File: src/rtl/debounce_multi.sv
// Multi-channel switch debouncer: per-channel synchroniser, 4-state hold FSM with an
// N-bit stable counter, registered level plus one-cycle rise/fall ticks and a combined tick flag.
module debounce_multi #(
    parameter int CH          = 4,
    parameter int N           = 21,
    parameter int SYNC_STAGES = 2,
    parameter bit INIT_LEVEL  = 1'b0
) (
    input  logic          clk,
    input  logic          rst,
    input  logic          ce,
    input  logic [CH-1:0] sw,
    output logic [CH-1:0] db_level,
    output logic [CH-1:0] db_rise,
    output logic [CH-1:0] db_fall,
    output logic          db_any
);

    localparam logic [N-1:0] M        = '1;
    localparam logic [N-1:0] CNT_LAST = {{(N-1){1'b0}}, 1'b1};

    typedef enum logic [1:0] {
        ZERO  = 2'd0,
        WAIT1 = 2'd1,
        ONE   = 2'd2,
        WAIT0 = 2'd3
    } state_t;

    localparam state_t INIT_STATE = INIT_LEVEL ? ONE : ZERO;

    logic [CH-1:0] sync_q [SYNC_STAGES];
    logic [CH-1:0] sw_s;
    state_t        state_q [CH];
    state_t        state_d [CH];
    logic [N-1:0]  cnt_q [CH];
    logic [N-1:0]  cnt_d [CH];
    logic [CH-1:0] level_d;
    logic [CH-1:0] rise_d;
    logic [CH-1:0] fall_d;

    always_ff @(posedge clk) begin
        if (rst) begin
            for (int s = 0; s < SYNC_STAGES; s++) sync_q[s] <= {CH{INIT_LEVEL}};
        end else begin
            sync_q[0] <= sw;
            for (int s = 1; s < SYNC_STAGES; s++) sync_q[s] <= sync_q[s-1];
        end
    end

    assign sw_s = sync_q[SYNC_STAGES-1];

    // Entry and abort ignore ce; only the countdown is gated. A reversal during
    // WAITx drops straight back to the stable state, so the next attempt restarts from M.
    always_comb begin
        level_d = '0;
        rise_d  = '0;
        fall_d  = '0;
        for (int i = 0; i < CH; i++) begin
            state_d[i] = state_q[i];
            cnt_d[i]   = cnt_q[i];
            case (state_q[i])
                ZERO: begin
                    if (sw_s[i]) begin
                        state_d[i] = WAIT1;
                        cnt_d[i]   = M;
                    end
                end
                WAIT1: begin
                    if (!sw_s[i]) begin
                        state_d[i] = ZERO;
                    end else if (ce) begin
                        if (cnt_q[i] <= CNT_LAST) begin
                            cnt_d[i]   = '0;
                            state_d[i] = ONE;
                        end else begin
                            cnt_d[i] = cnt_q[i] - CNT_LAST;
                        end
                    end
                end
                ONE: begin
                    if (!sw_s[i]) begin
                        state_d[i] = WAIT0;
                        cnt_d[i]   = M;
                    end
                end
                WAIT0: begin
                    if (sw_s[i]) begin
                        state_d[i] = ONE;
                    end else if (ce) begin
                        if (cnt_q[i] <= CNT_LAST) begin
                            cnt_d[i]   = '0;
                            state_d[i] = ZERO;
                        end else begin
                            cnt_d[i] = cnt_q[i] - CNT_LAST;
                        end
                    end
                end
                default: begin
                    state_d[i] = INIT_STATE;
                    cnt_d[i]   = '0;
                end
            endcase
            level_d[i] = (state_d[i] == ONE) || (state_d[i] == WAIT0);
            rise_d[i]  = (state_q[i] == WAIT1) && (state_d[i] == ONE);
            fall_d[i]  = (state_q[i] == WAIT0) && (state_d[i] == ZERO);
        end
    end

    always_ff @(posedge clk) begin
        if (rst) begin
            for (int i = 0; i < CH; i++) begin
                state_q[i] <= INIT_STATE;
                cnt_q[i]   <= '0;
            end
            db_level <= {CH{INIT_LEVEL}};
            db_rise  <= '0;
            db_fall  <= '0;
            db_any   <= 1'b0;
        end else begin
            for (int i = 0; i < CH; i++) begin
                state_q[i] <= state_d[i];
                cnt_q[i]   <= cnt_d[i];
            end
            db_level <= level_d;
            db_rise  <= rise_d;
            db_fall  <= fall_d;
            db_any   <= |(rise_d | fall_d);
        end
    end

endmodule
File: config.mk
export PLATFORM = asap7
export DESIGN_NAME = debounce_multi
export DESIGN_NICKNAME = d
export VERILOG_FILES = /design/src/rtl/debounce_multi.sv
export SDC_FILE = /design/constraint.sdc
export NUM_CORES = 1
export LEC_CHECK = 0
export BUFFER_PORTS_ARGS = -buffer_cell BUFx4_ASAP7_75t_R
export CORE_UTILIZATION = 56
export CORNER = WC
export DETAILED_ROUTE_END_ITERATION = 10
export PLACE_DENSITY = 0.83
export SYNTH_ARGS = -nofsm -noshare
export SYNTH_HDL_FRONTEND = slang
export SYNTH_SLANG_ARGS = --single-unit
File: constraint.sdc
# times in ps, capacitances in fF
create_clock -name clk -period 440 [get_ports clk]
set_input_delay 88 -clock clk [delete_from_list [all_inputs] [get_ports clk]]
set_output_delay 88 -clock clk [all_outputs]
set_load 1 [all_outputs]
; Yosys cells after proc, flatten, opt, wreduce, memory -nomap -nowiden
; Memories as Yosys holds them, arrays and structs flattened.
; Cells that the tools add are included.
[word_totals]
ff_bits = 13
memories = 3
word_cells = 144
mem_bits_rw = 100
latch_bits = 0
mem_bits_ro = 0
inputBits = 7
[mem_list]
columns = name, words, word_bits, read_ports, rd_clocked_by_memory_dff, wr, line
row1 = cnt_q, 4, 21, 4, 0, 4, 35  ; logic [N-1:0] cnt_q [CH];
row2 = state_q, 4, 2, 4, 0, 4, 33  ; state_t state_q [CH];
row3 = sync_q, 2, 4, 2, 0, 2, 31  ; logic [CH-1:0] sync_q [SYNC_STAGES];
[classes]
eq_ne = 20
reduce_logical = 21
bitwise_logic = 11
order_cmp = 4
add_sub_neg = 4
div = 0
n_shift = 0
multipliers = 0
mux = 77
[ops]
columns = op, n
row1 = $mux W21, 28
row2 = $pmux W21 S4, 4
row3 = $le A21 B1 Y1 const B, 4
row4 = $sub A21 B1 Y21 const B, 4
row5 = $mux W2, 36
row6 = $eq A2 B2 Y1 const B, 16
row7 = $pmux W2 S4, 4
row8 = $logic_not A2 Y1, 8
row9 = $or A1 B1 Y1, 10
row10 = $eq A2 B1 Y1 const B, 4
row11 = $logic_and A1 B1 Y1, 8
row12 = $mux W4, 2
row13 = $logic_or A1 B1 Y1, 4
row14 = $or A4 B4 Y4, 1
row15 = $reduce_or A4 Y1, 1
row16 = $mux W1, 3

; Depth between registers and ports, before layout
; Gate-level depths: netlist of the first run.
[logic_depth]
depth_word = 9
mapped_depth = 8

; Worst setup path after synthesis of the first run
; OpenSTA, ideal clock, no wires.
[synth_timing]
path_kind = reg2reg
from = memory cnt_q[2][1]
to = register db_level[2]
path_slack_ps = -29.7
path_stages_with_launch = 8
path_buffers = 1
synth_period_minus_slack_ps = 469.7
arrival_time_ps = 441.4
setup_time_ps = 28.3
cell_sequence = DFFHQNx1 AND5x2 AND5x2 AO32x1 BUFx6f AND3x2 AND2x2 OA21x2
[synth_lines]
columns = element, line
row1 = start: declaration, 35
row2 = end signal: assignment, 115  ; db_level <= {CH{INIT_LEVEL}};
row3 = end signal: assignment, 124  ; db_level <= level_d;
row4 = end: declaration, 13  ; output logic [CH-1:0] db_level,

==> run_results.csv, run 1 <==
group,metric,value,unit
run_status,outcome,"complete, no violations",
power_and_ir_drop,p_leak,1303,nW
place,dpl-instance-area,95.35,µm²
sta,finalMaxSlewViolations,0,
sta,max_freq,2285,MHz
drt,drt_iter0_markers,225,
drt,drt-m2-wl,632,µm
clock_network,cts.sink_count,109,
logic_synthesis,ys_seq_area_share,36.81,%
drt,wire_per_inst,1.925,µm
worst_setup_path,cp-start-kind,"register",
clock_network,clockBufferDepth,2,
worst_hold_path,min_path_type,"input port to register",
worst_setup_path,slowest_delay,101,ps
finish,fin_util,65.93,%
finish,antennaDiodeCount,0,
logic_synthesis,syn_area,86.36,µm²
logic_synthesis,synthFlopType,"DFFHQNx1",
logic_synthesis,syn_inst,685,
die,die_area,207.9,µm²
worst_setup_path,crit_type,"register to register",
clock_network,cts_hold_buf,0,
power_and_ir_drop,vdd_ir_drop_max,2.185,mV
worst_setup_path,critPathSlowestCell,"DFFHQNx1",
finish,final_cells,869,
sta,finalSetupTns,0,ps
worst_setup_path,required,520,ps
worst_setup_path,crit_arrival,518,ps
die,rows,45,
worst_setup_path,cp_max_fo,6,
run,drv_cap,0,
die,die_h,14.42,µm
global_route,grt_pass1_vias,6250,
logic_synthesis,yosysUniqueCellTypes,33,
logic_synthesis,synth_fp_nets,692,
sta,setup_viol_count_final,0,
die,core_area,150.2,µm²
drt,m4WireLength,145,µm
drt,routed_wl,1673,µm
global_route,grt_overflow,0,
power_and_ir_drop,p_per_area,6050,nW/µm²
place,place_inst,848,
drt,num_vias,6782,
sta,slew_headroom,40.49,%
place,gp_congestion,0.5375,
sta,worst_slew_pin_slew,190.4,ps
logic_synthesis,yosysWarnings,1,
die,num_io_pins,20,
worst_setup_path,crit_chain,"AND4x1 > AND5x2 > AO32x2 > AND3x4 > AND2x4 > OA21x2",
drt,drtPass1Iterations,4,
logic_synthesis,async_flop_share,0,%
logic_synthesis,syn_area_per_cell,0.1261,µm²
die,start_util,57.48,%
global_route,grt_max_degree,44,
clock_network,cts_root_buffer,"BUFx4",
place,dp.final_hpwl,1158,µm
place,port_buffers,19,
drt,wl_m3,872,µm
clock_network,numCtsBuffers,9,
drt,dr.max_layer_used,"M5",
global_route,grt_pass1_wl,2743,µm
logic_synthesis,synth_seq_cells,109,
clock_network,clkSlewWorstSetupHoldPaths,51,ps
global_route,grt.total_usage,9.727,%
finish,fin_area,99.06,µm²
clock_network,h-tree-depth,3,
sta,fin_crit,437.6,ps
sta,fin_crit_sh,99.45,%
worst_setup_path,endpoint_kind,"register",
clock_network,clkLatencyLatePin,103,ps
die,die_x,14.42,µm
clock_network,cts_tree,"done",
drt,antenna_left,0,
drt,drc,0,
finish,multi_input_area,50.58,µm²
finish,layout-drive-gt1-share,39.79,%
finish,final-seq-area,31.78,µm²
sta,finalHoldViolations,0,
sta,finalClockSkew,9.082,ps
finish,nets,781,
finish,fillCellCount,713,
finish,syn2layout_area_growth,14.71,%
drt,vias_per_cell,7.804,
## per-layer routing
| layer | up-vias | global-route usage, % |
|---|---|---|
| M3 | 390 | 20.66 |
| M5 | 0 | 1.994 |
| M1 | 2653 | - |
| M2 | 3714 | 22.00 |
| M7 | - | 0 |
| M4 | 25 | 2.217 |
| M6 | 0 | 0 |
## Yosys cell counts, types with 2 or more instances
cell / number / share of area [%]
DFFHQNx1: 109 / 37
INVx1: 43 / 2.2
AND2x2: 38 / 3.8
AO221x1: 2 / 0.34
AND5x2: 2 / 0.68
OAI21x1: 9 / 1.2
AND3x1: 37 / 3.7
AOI21x1: 32 / 4.3
AND5x1: 14 / 1.9
OR2x2: 3 / 0.30
NOR2x1: 61 / 6.2
OA21x2: 94 / 11
NAND2x1: 17 / 1.7
OA211x2: 14 / 1.9
AO32x1: 21 / 2.8
NAND3x1: 4 / 0.74
AO21x1: 83 / 8.4
BUFx6f: 2 / 0.34
BUFx2: 39 / 3.3
AND4x1: 36 / 4.3
OR3x1: 5 / 0.51
AO22x1: 2 / 0.30
XOR2x2: 8 / 1.5
## power by group
part	internal [mW]	leakage, nW	switching (mW)	total (mW)
Sequential	0.251	292	0.0108	0.262
Clock	0.0793	46.3	0.0814	0.161
Combinational	0.0900	964	0.0859	0.177
## metrics by stage
stage          worst slack (ps)  total power [mW]  hold WS, ps
2_1_floorplan            -25.44            0.4105        71.70
5_1_grt                  -4.323            0.6146        11.29
3_3_place_gp              2.715            0.4403        72.32
6_report                  2.437            0.5993        19.92
3_5_place_dp             -6.100            0.4430        72.28
4_1_cts                   1.155            0.5957        17.84
## path summary, 6_finish.rpt
kind	from	to	slack, ps	depth (start not counted)
max reg2reg	cnt_q[2][7]$_SDFFE_PP0P_	db_level[2]$_SDFF_PP0_	2	6
min	sw[1]	sync_q[0][1]$_SDFF_PP0_	20	2
max	cnt_q[2][7]$_SDFFE_PP0P_	db_level[2]$_SDFF_PP0_	2	6
min reg2reg	sync_q[0][3]$_SDFF_PP0_	sync_q[0][7]$_SDFF_PP0_	72	1
## cell families after synthesis
logic type	after synthesis	share of synthesized area [%]
simple gates	221	24.46
xor+xnor	8	1.486
flops	109	36.81
compound gates	262	31.34
buf+inv	85	5.909
## area by class of cell
class,count,share of cell area (%)
inverter,43,1.913
clock inverter,3,0.5446
sequential,109,32.09
clock buffer,13,2.134
timing repair buffer,119,9.611
multi-input combinational,492,51.06
tap,90,2.649
## state kept, by name (all words and copies together), names as in the netlist
name      flops
db_rise       4
db_fall       4
state_q       5
cnt_q        84
db_any        1
db_level      3
sync_q        8
## cells in the final DEF (no fill, tap or decap), types with 5 or more instances in the layout
cell type  instances
DFFHQNx1         109
OA21x2            94
BUFx2             92
AO21x1            82
NOR2x1            61
INVx1             42
AND3x1            37
AND2x2            37
AND4x1            34
AOI21x1           32
BUFx4             28
AO32x1            19
NAND2x1           17
OA211x2           14
AND5x1            10
OAI21x1            9
XOR2x2             8
AND5x2             6
OR3x1              5
## worst max-delay path, delay by kind of cell (launching register included)
family	cells	cell delay (ps)
AO/OA/AOI/OAI	2	98
AND/OR/NAND/NOR	4	217
flip-flops	1	101
## timing repair
item,CTS,global route
gates cloned,1,0
endpoints found under the setup margin,8,11
gates resized for setup,3,8
setup buffers,0,4
pin swaps,2,6
No activity file was read; power rests on OpenSTA's default activity.
==> inputs of run 2 (changes only) <==
- CORE_UTILIZATION: 56 -> 55
- PLACE_DENSITY: 0.83 -> 0.82
- TNS_END_PERCENT: unset -> 20
==> run_results.csv, run 2 (same netlist as run 1, synthesis figures left out) <==
group,metric,value,unit
worst_setup_path,ff2ff_setup_slack,7,ps
drt,drt_iter0_markers,187,
clock_network,cts_tree,"done",
sta,fin_crit_sh,98.44,%
place,place_inst,845,
finish,largestRegisters,"cnt_q x84, sync_q x8, state_q x5",
finish,layout_commonest_cell,"DFFHQNx1",
sta,whs,24.86,ps
finish,syn2layout_area_growth,13.32,%
worst_setup_path,cp_max_fo,4,
power_and_ir_drop,vdd_ir_drop_max,2.043,mV
drt,drc,0,
clock_network,cts_hold_buf,0,
worst_hold_path,min_path_type,"input port to register",
run,drv_cap,0,
sta,setup_ws,6.878,ps
sta,finalMaxSlewViolations,0,
drt,num_vias,6705,
finish,fin_util,63.17,%
worst_setup_path,cp-start-kind,"register",
finish,mostFrequentLayoutCells,"109 x DFFHQNx1, 94 x OA21x2, 87 x BUFx2",
drt,routed_wl,1685,µm
place,port_buffers,19,
clock_network,clkLatencyLatePin,100,ps
finish,nets,775,
worst_setup_path,required,522,ps
power_and_ir_drop,p_leak,1290,nW
clock_network,numCtsBuffers,9,
sta,finalClockSkew,8.126,ps
run_status,outcome,"complete, no violations",
place,gp_congestion,0.5417,
global_route,grt_overflow,0,
die,start_util,55.74,%
finish,final_cells,864,
place,dp.final_hpwl,1161,µm
finish,layout-drive-gt1-share,38.73,%
drt,antenna_left,0,
sta,setup_viol_count_final,0,
place,place_ws,8.660,ps
power_and_ir_drop,p_per_area,6076,nW/µm²
sta,rsz0062_at_grt,"yes",
die,die_x,14.53,µm
worst_setup_path,cp_num_buf_inv,0,
finish,regMostFlops,"cnt_q",
die,num_io_pins,20,
worst_setup_path,slowest_delay,99,ps
clock_network,cts.sink_count,109,
worst_setup_path,endpoint_kind,"register",
global_route,grt_max_degree,44,
clock_network,h-tree-depth,3,
worst_setup_path,crit_arrival,515,ps
sta,max_freq,2309,MHz
drt,vias_per_cell,7.760,
sta,finalHoldViolations,0,
sta,fin_crit,433.1,ps
sta,slew_headroom,44.12,%
die,rows,46,
worst_setup_path,critPathSlowestCell,"DFFHQNx1",
finish,fillCellCount,775,
finish,antennaDiodeCount,0,
finish,largest_reg_flops,84,
worst_setup_path,crit_family,"simple AND/OR/NAND/NOR gates",
global_route,grt_pass1_wl,2733,µm
worst_setup_path,crit_type,"register to register",
drt,drtPass1Iterations,4,
clock_network,clockBufferDepth,2,
worst_setup_path,crit_chain,"AND5x1 > AND4x1 > NAND3x1 > OR5x1 > OA211x2 > NOR2x1",
die,die_area,211.1,µm²
die,die_h,14.53,µm
clock_network,cts_root_buffer,"BUFx4",
die,core_area,154.9,µm²
clock_network,clkSlewWorstSetupHoldPaths,49,ps
sta,worst_slew_pin_slew,178.8,ps
drt,wire_per_inst,1.950,µm
global_route,grt.total_usage,9.663,%
global_route,grt_pass1_vias,6054,
-- run 2: path summary, 6_finish.rpt --
check | start | endpoint | depth (start not counted)
worst max-delay path | cnt_q[1][4]$_SDFFE_PP0P_ | cnt_q[1][19]$_SDFFE_PP0P_ | 6
worst min-delay path | sw[2] | sync_q[0][2]$_SDFF_PP0_ | 2
worst max register to register | cnt_q[1][4]$_SDFFE_PP0P_ | cnt_q[1][19]$_SDFFE_PP0P_ | 6
worst min register to register | sync_q[0][0]$_SDFF_PP0_ | sync_q[0][4]$_SDFF_PP0_ | 1
-- run 2: metal layers --
| metal | GRT usage (%) | routed length, µm | vias up |
|---|---|---|---|
| M4 | 1.653 | 138 | 26 |
| M5 | 2.428 | 27 | 0 |
| M2 | 22.25 | 648 | 3672 |
| M1 | - | - | 2640 |
| M6 | 0 | 0 | 0 |
| M3 | 20.31 | 872 | 367 |
| M7 | 0 | 0 | - |
-- run 2: per-stage QoR --
stage          power, mW  area [µm²]  TNS, ps
3_3_place_gp      0.4376       94.81        0
3_5_place_dp      0.4406       94.81        0
6_report          0.5946       97.86        0
5_1_grt           0.6095       97.86   -10.76
2_1_floorplan     0.4098       86.58   -254.5
4_1_cts           0.5908       97.20        0
-- run 2: worst reg2reg max path, delay by kind of cell, from the launching register on --
kind            cells  stage delay, ps
compound gates      1              57
flops               1              99
simple gates        5             260
-- run 2: area by class of cell --
| type | count | area (µm²) | area share [%] |
|---|---|---|---|
| multi-input cells | 492 | 49.99 | 51.09 |
| flip-flops and latches | 109 | 31.78 | 32.48 |
| repair buffers | 113 | 9.113 | 9.312 |
| inverters | 43 | 1.895 | 1.937 |
| clock buffers | 15 | 2.391 | 2.443 |
| well taps | 92 | 2.683 | 2.741 |
-- run 2: what timing repair did --
item	in CTS	in global routing
gates resized for setup	0	10
hold endpoints to repair	0	0
setup endpoints to repair	0	16
setup buffers	0	3
-- run 2: power breakdown --
group	total, mW	leakage, nW	internal, mW	switching (mW)
Clock	0.159	46.0	0.0844	0.0745
Combinational	0.174	951	0.0876	0.0854
Sequential	0.262	292	0.251	0.0109
Total	0.595	1290	0.423	0.171
==> inputs of run 3 (changes only) <==
==> constraint.sdc (replaced) <==
# times in ps, capacitances in fF
create_clock -name clk -period 375 [get_ports clk]
set_input_delay 37.5 -clock clk [delete_from_list [all_inputs] [get_ports clk]]
set_output_delay 37.5 -clock clk [all_outputs]
set_load 1 [all_outputs]
==> run_results.csv, run 3 (same netlist as run 1, synthesis figures left out) <==
group,metric,value,unit
run_status,outcome,"finished with violations",
run_status,violations,"negative setup slack",
global_route,busiest_layer,"M3",
worst_setup_path,required,455,ps
sta,rsz0062_at_grt,"yes",
sta,finalClockSkew,8.103,ps
die,num_io_pins,20,
place,port_buffers,19,
drt,wire_per_inst,1.913,µm
drt,routed_wl,1838,µm
place,gp_congestion,0.5667,
drt,vias_per_cell,7.419,
drt,antenna_left,0,
global_route,grt_max_degree,44,
power_and_ir_drop,p_leak,1496,nW
finish,mostFrequentLayoutCells,"141 x BUFx2, 109 x DFFHQNx1, 94 x OA21x2",
drt,num_vias,7130,
worst_setup_path,crit_chain,"AND4x1 > AND5x2 > AO32x2 > AND3x4 > AO21x1 > AND2x2",
clock_network,cts_tree,"done",
worst_hold_path,min_path_type,"input port to register",
power_and_ir_drop,p_per_area,6809,nW/µm²
clock_network,cts_root_buffer,"BUFx4",
power_and_ir_drop,vdd_ir_drop_max,2.367,mV
clock_network,clockBufferDepth,2,
global_route,grt.total_usage,10.79,%
worst_setup_path,slowest_delay,93,ps
finish,layout-drive-gt1-share,47.64,%
die,die_h,14.53,µm
drt,drtPass1Iterations,4,
clock_network,numCtsBuffers,9,
sta,fin_crit_sh,113.7,%
finish,largest_reg_flops,84,
finish,regMostFlops,"cnt_q",
worst_setup_path,cp-start-kind,"register",
drt,drt_iter0_markers,184,
sta,max_freq,2346,MHz
place,dp.final_hpwl,1283,µm
sta,finalSetupTns,-1891,ps
clock_network,clkSlewWorstSetupHoldPaths,51,ps
worst_setup_path,endpoint_kind,"register",
sta,finalMaxSlewViolations,0,
worst_setup_path,cp_max_fo,6,
run,drv_cap,0,
die,die_x,14.53,µm
die,die_area,211.1,µm²
worst_setup_path,crit_type,"register to register",
clock_network,cts.sink_count,109,
global_route,grt_pass1_wl,3044,µm
sta,worst_slew_pin_slew,179.3,ps
finish,antennaDiodeCount,0,
die,start_util,55.74,%
finish,nets,871,
clock_network,clkLatencyLatePin,101,ps
global_route,grt_pass1_vias,6789,
die,core_area,154.9,µm²
finish,layout_commonest_cell,"BUFx2",
finish,largestRegisters,"cnt_q x84, sync_q x8, state_q x5",
place,place_ws,-62.03,ps
global_route,use_m2,22.99,%
clock_network,h-tree-depth,3,
global_route,grtUsagem3,24.40,%
global_route,grt_overflow,0,
global_route,grtUsagem4,2.366,%
finish,syn2layout_area_growth,25.00,%
sta,fin_crit,426.2,ps
sta,setup_ws,-51.25,ps
finish,fin_util,69.68,%
power_and_ir_drop,power,735.0,µW
worst_setup_path,critPathSlowestCell,"DFFHQNx1",
sta,setup_viol_count_final,85,
sta,whs,18.56,ps
drt,drc,0,
worst_setup_path,crit_arrival,507,ps
sta,finalHoldViolations,0,
sta,slew_headroom,43.96,%
die,rows,46,
## run 3: changes by cell type in the layout (fill, tap and decap cells not counted), moves of 7 or more
| cell | delta |
|---|---|
| BUFx3 | +31 |
| BUFx2 | +54 |
| AND3x1 | -7 |
| BUFx6f | +9 |
## run 3: power by group
part	internal [mW]	switching [mW]	total (mW)
Clock	0.0838	0.0985	0.182
Combinational	0.132	0.113	0.247
Sequential	0.294	0.0118	0.306
## run 3: path summary, 6_finish.rpt
| path | startpoint | endpoint | slack [ps] | cells past startpoint |
|---|---|---|---|---|
| max | cnt_q[2][10]$_SDFFE_PP0P_ | db_any$_SDFF_PP0_ | -51 | 6 |
| min | ce | state_q[0][0]$_SDFF_PP0_ | 19 | 3 |
| max reg2reg | cnt_q[2][10]$_SDFFE_PP0P_ | db_any$_SDFF_PP0_ | -51 | 6 |
| min reg2reg | sync_q[0][3]$_SDFF_PP0_ | sync_q[0][7]$_SDFF_PP0_ | 72 | 1 |
## run 3: per-layer routing
layer,vias to the layer above,wire length (µm)
M1,2834,-
M2,3850,651
M3,406,995
M4,40,159
M5,0,31
M6,0,0
M7,-,0
## run 3: area by class of cell
class	instances	area [µm²]
Fill cell	692	46.98
Clock inverter	5	0.7582
Timing Repair Buffer	208	17.15
Multi-Input combinational cell	493	51.88
Inverter	43	1.910
Sequential cell	109	31.78
Clock buffer	11	1.793
Tap cell	92	2.683
## run 3: critical path, delay by kind of cell (launching register included)
kind            cells  cell delay, ps
flops               1              93
simple gates        4             212
compound gates      2              99
## run 3: timing repair
action / 4_1_cts / 5_1_grt
hold endpoints to repair: 4 / 0
gates resized for setup: 45 / 13
setup buffers: 5 / 2
gates cloned: 2 / 0
pin swaps: 60 / 35
setup endpoints to repair: 96 / 95
hold buffers: 8 / 0
## run 3: through the flow
| step | cell area (µm²) | std cells |
|---|---|---|
| detailed placement | 101.7 | 928 |
| global placement | 101.7 | 928 |
| global route | 108.0 | 961 |
| CTS | 107.2 | 959 |
| finish | 108.0 | 961 |
| floorplan | 87.00 | 685 |
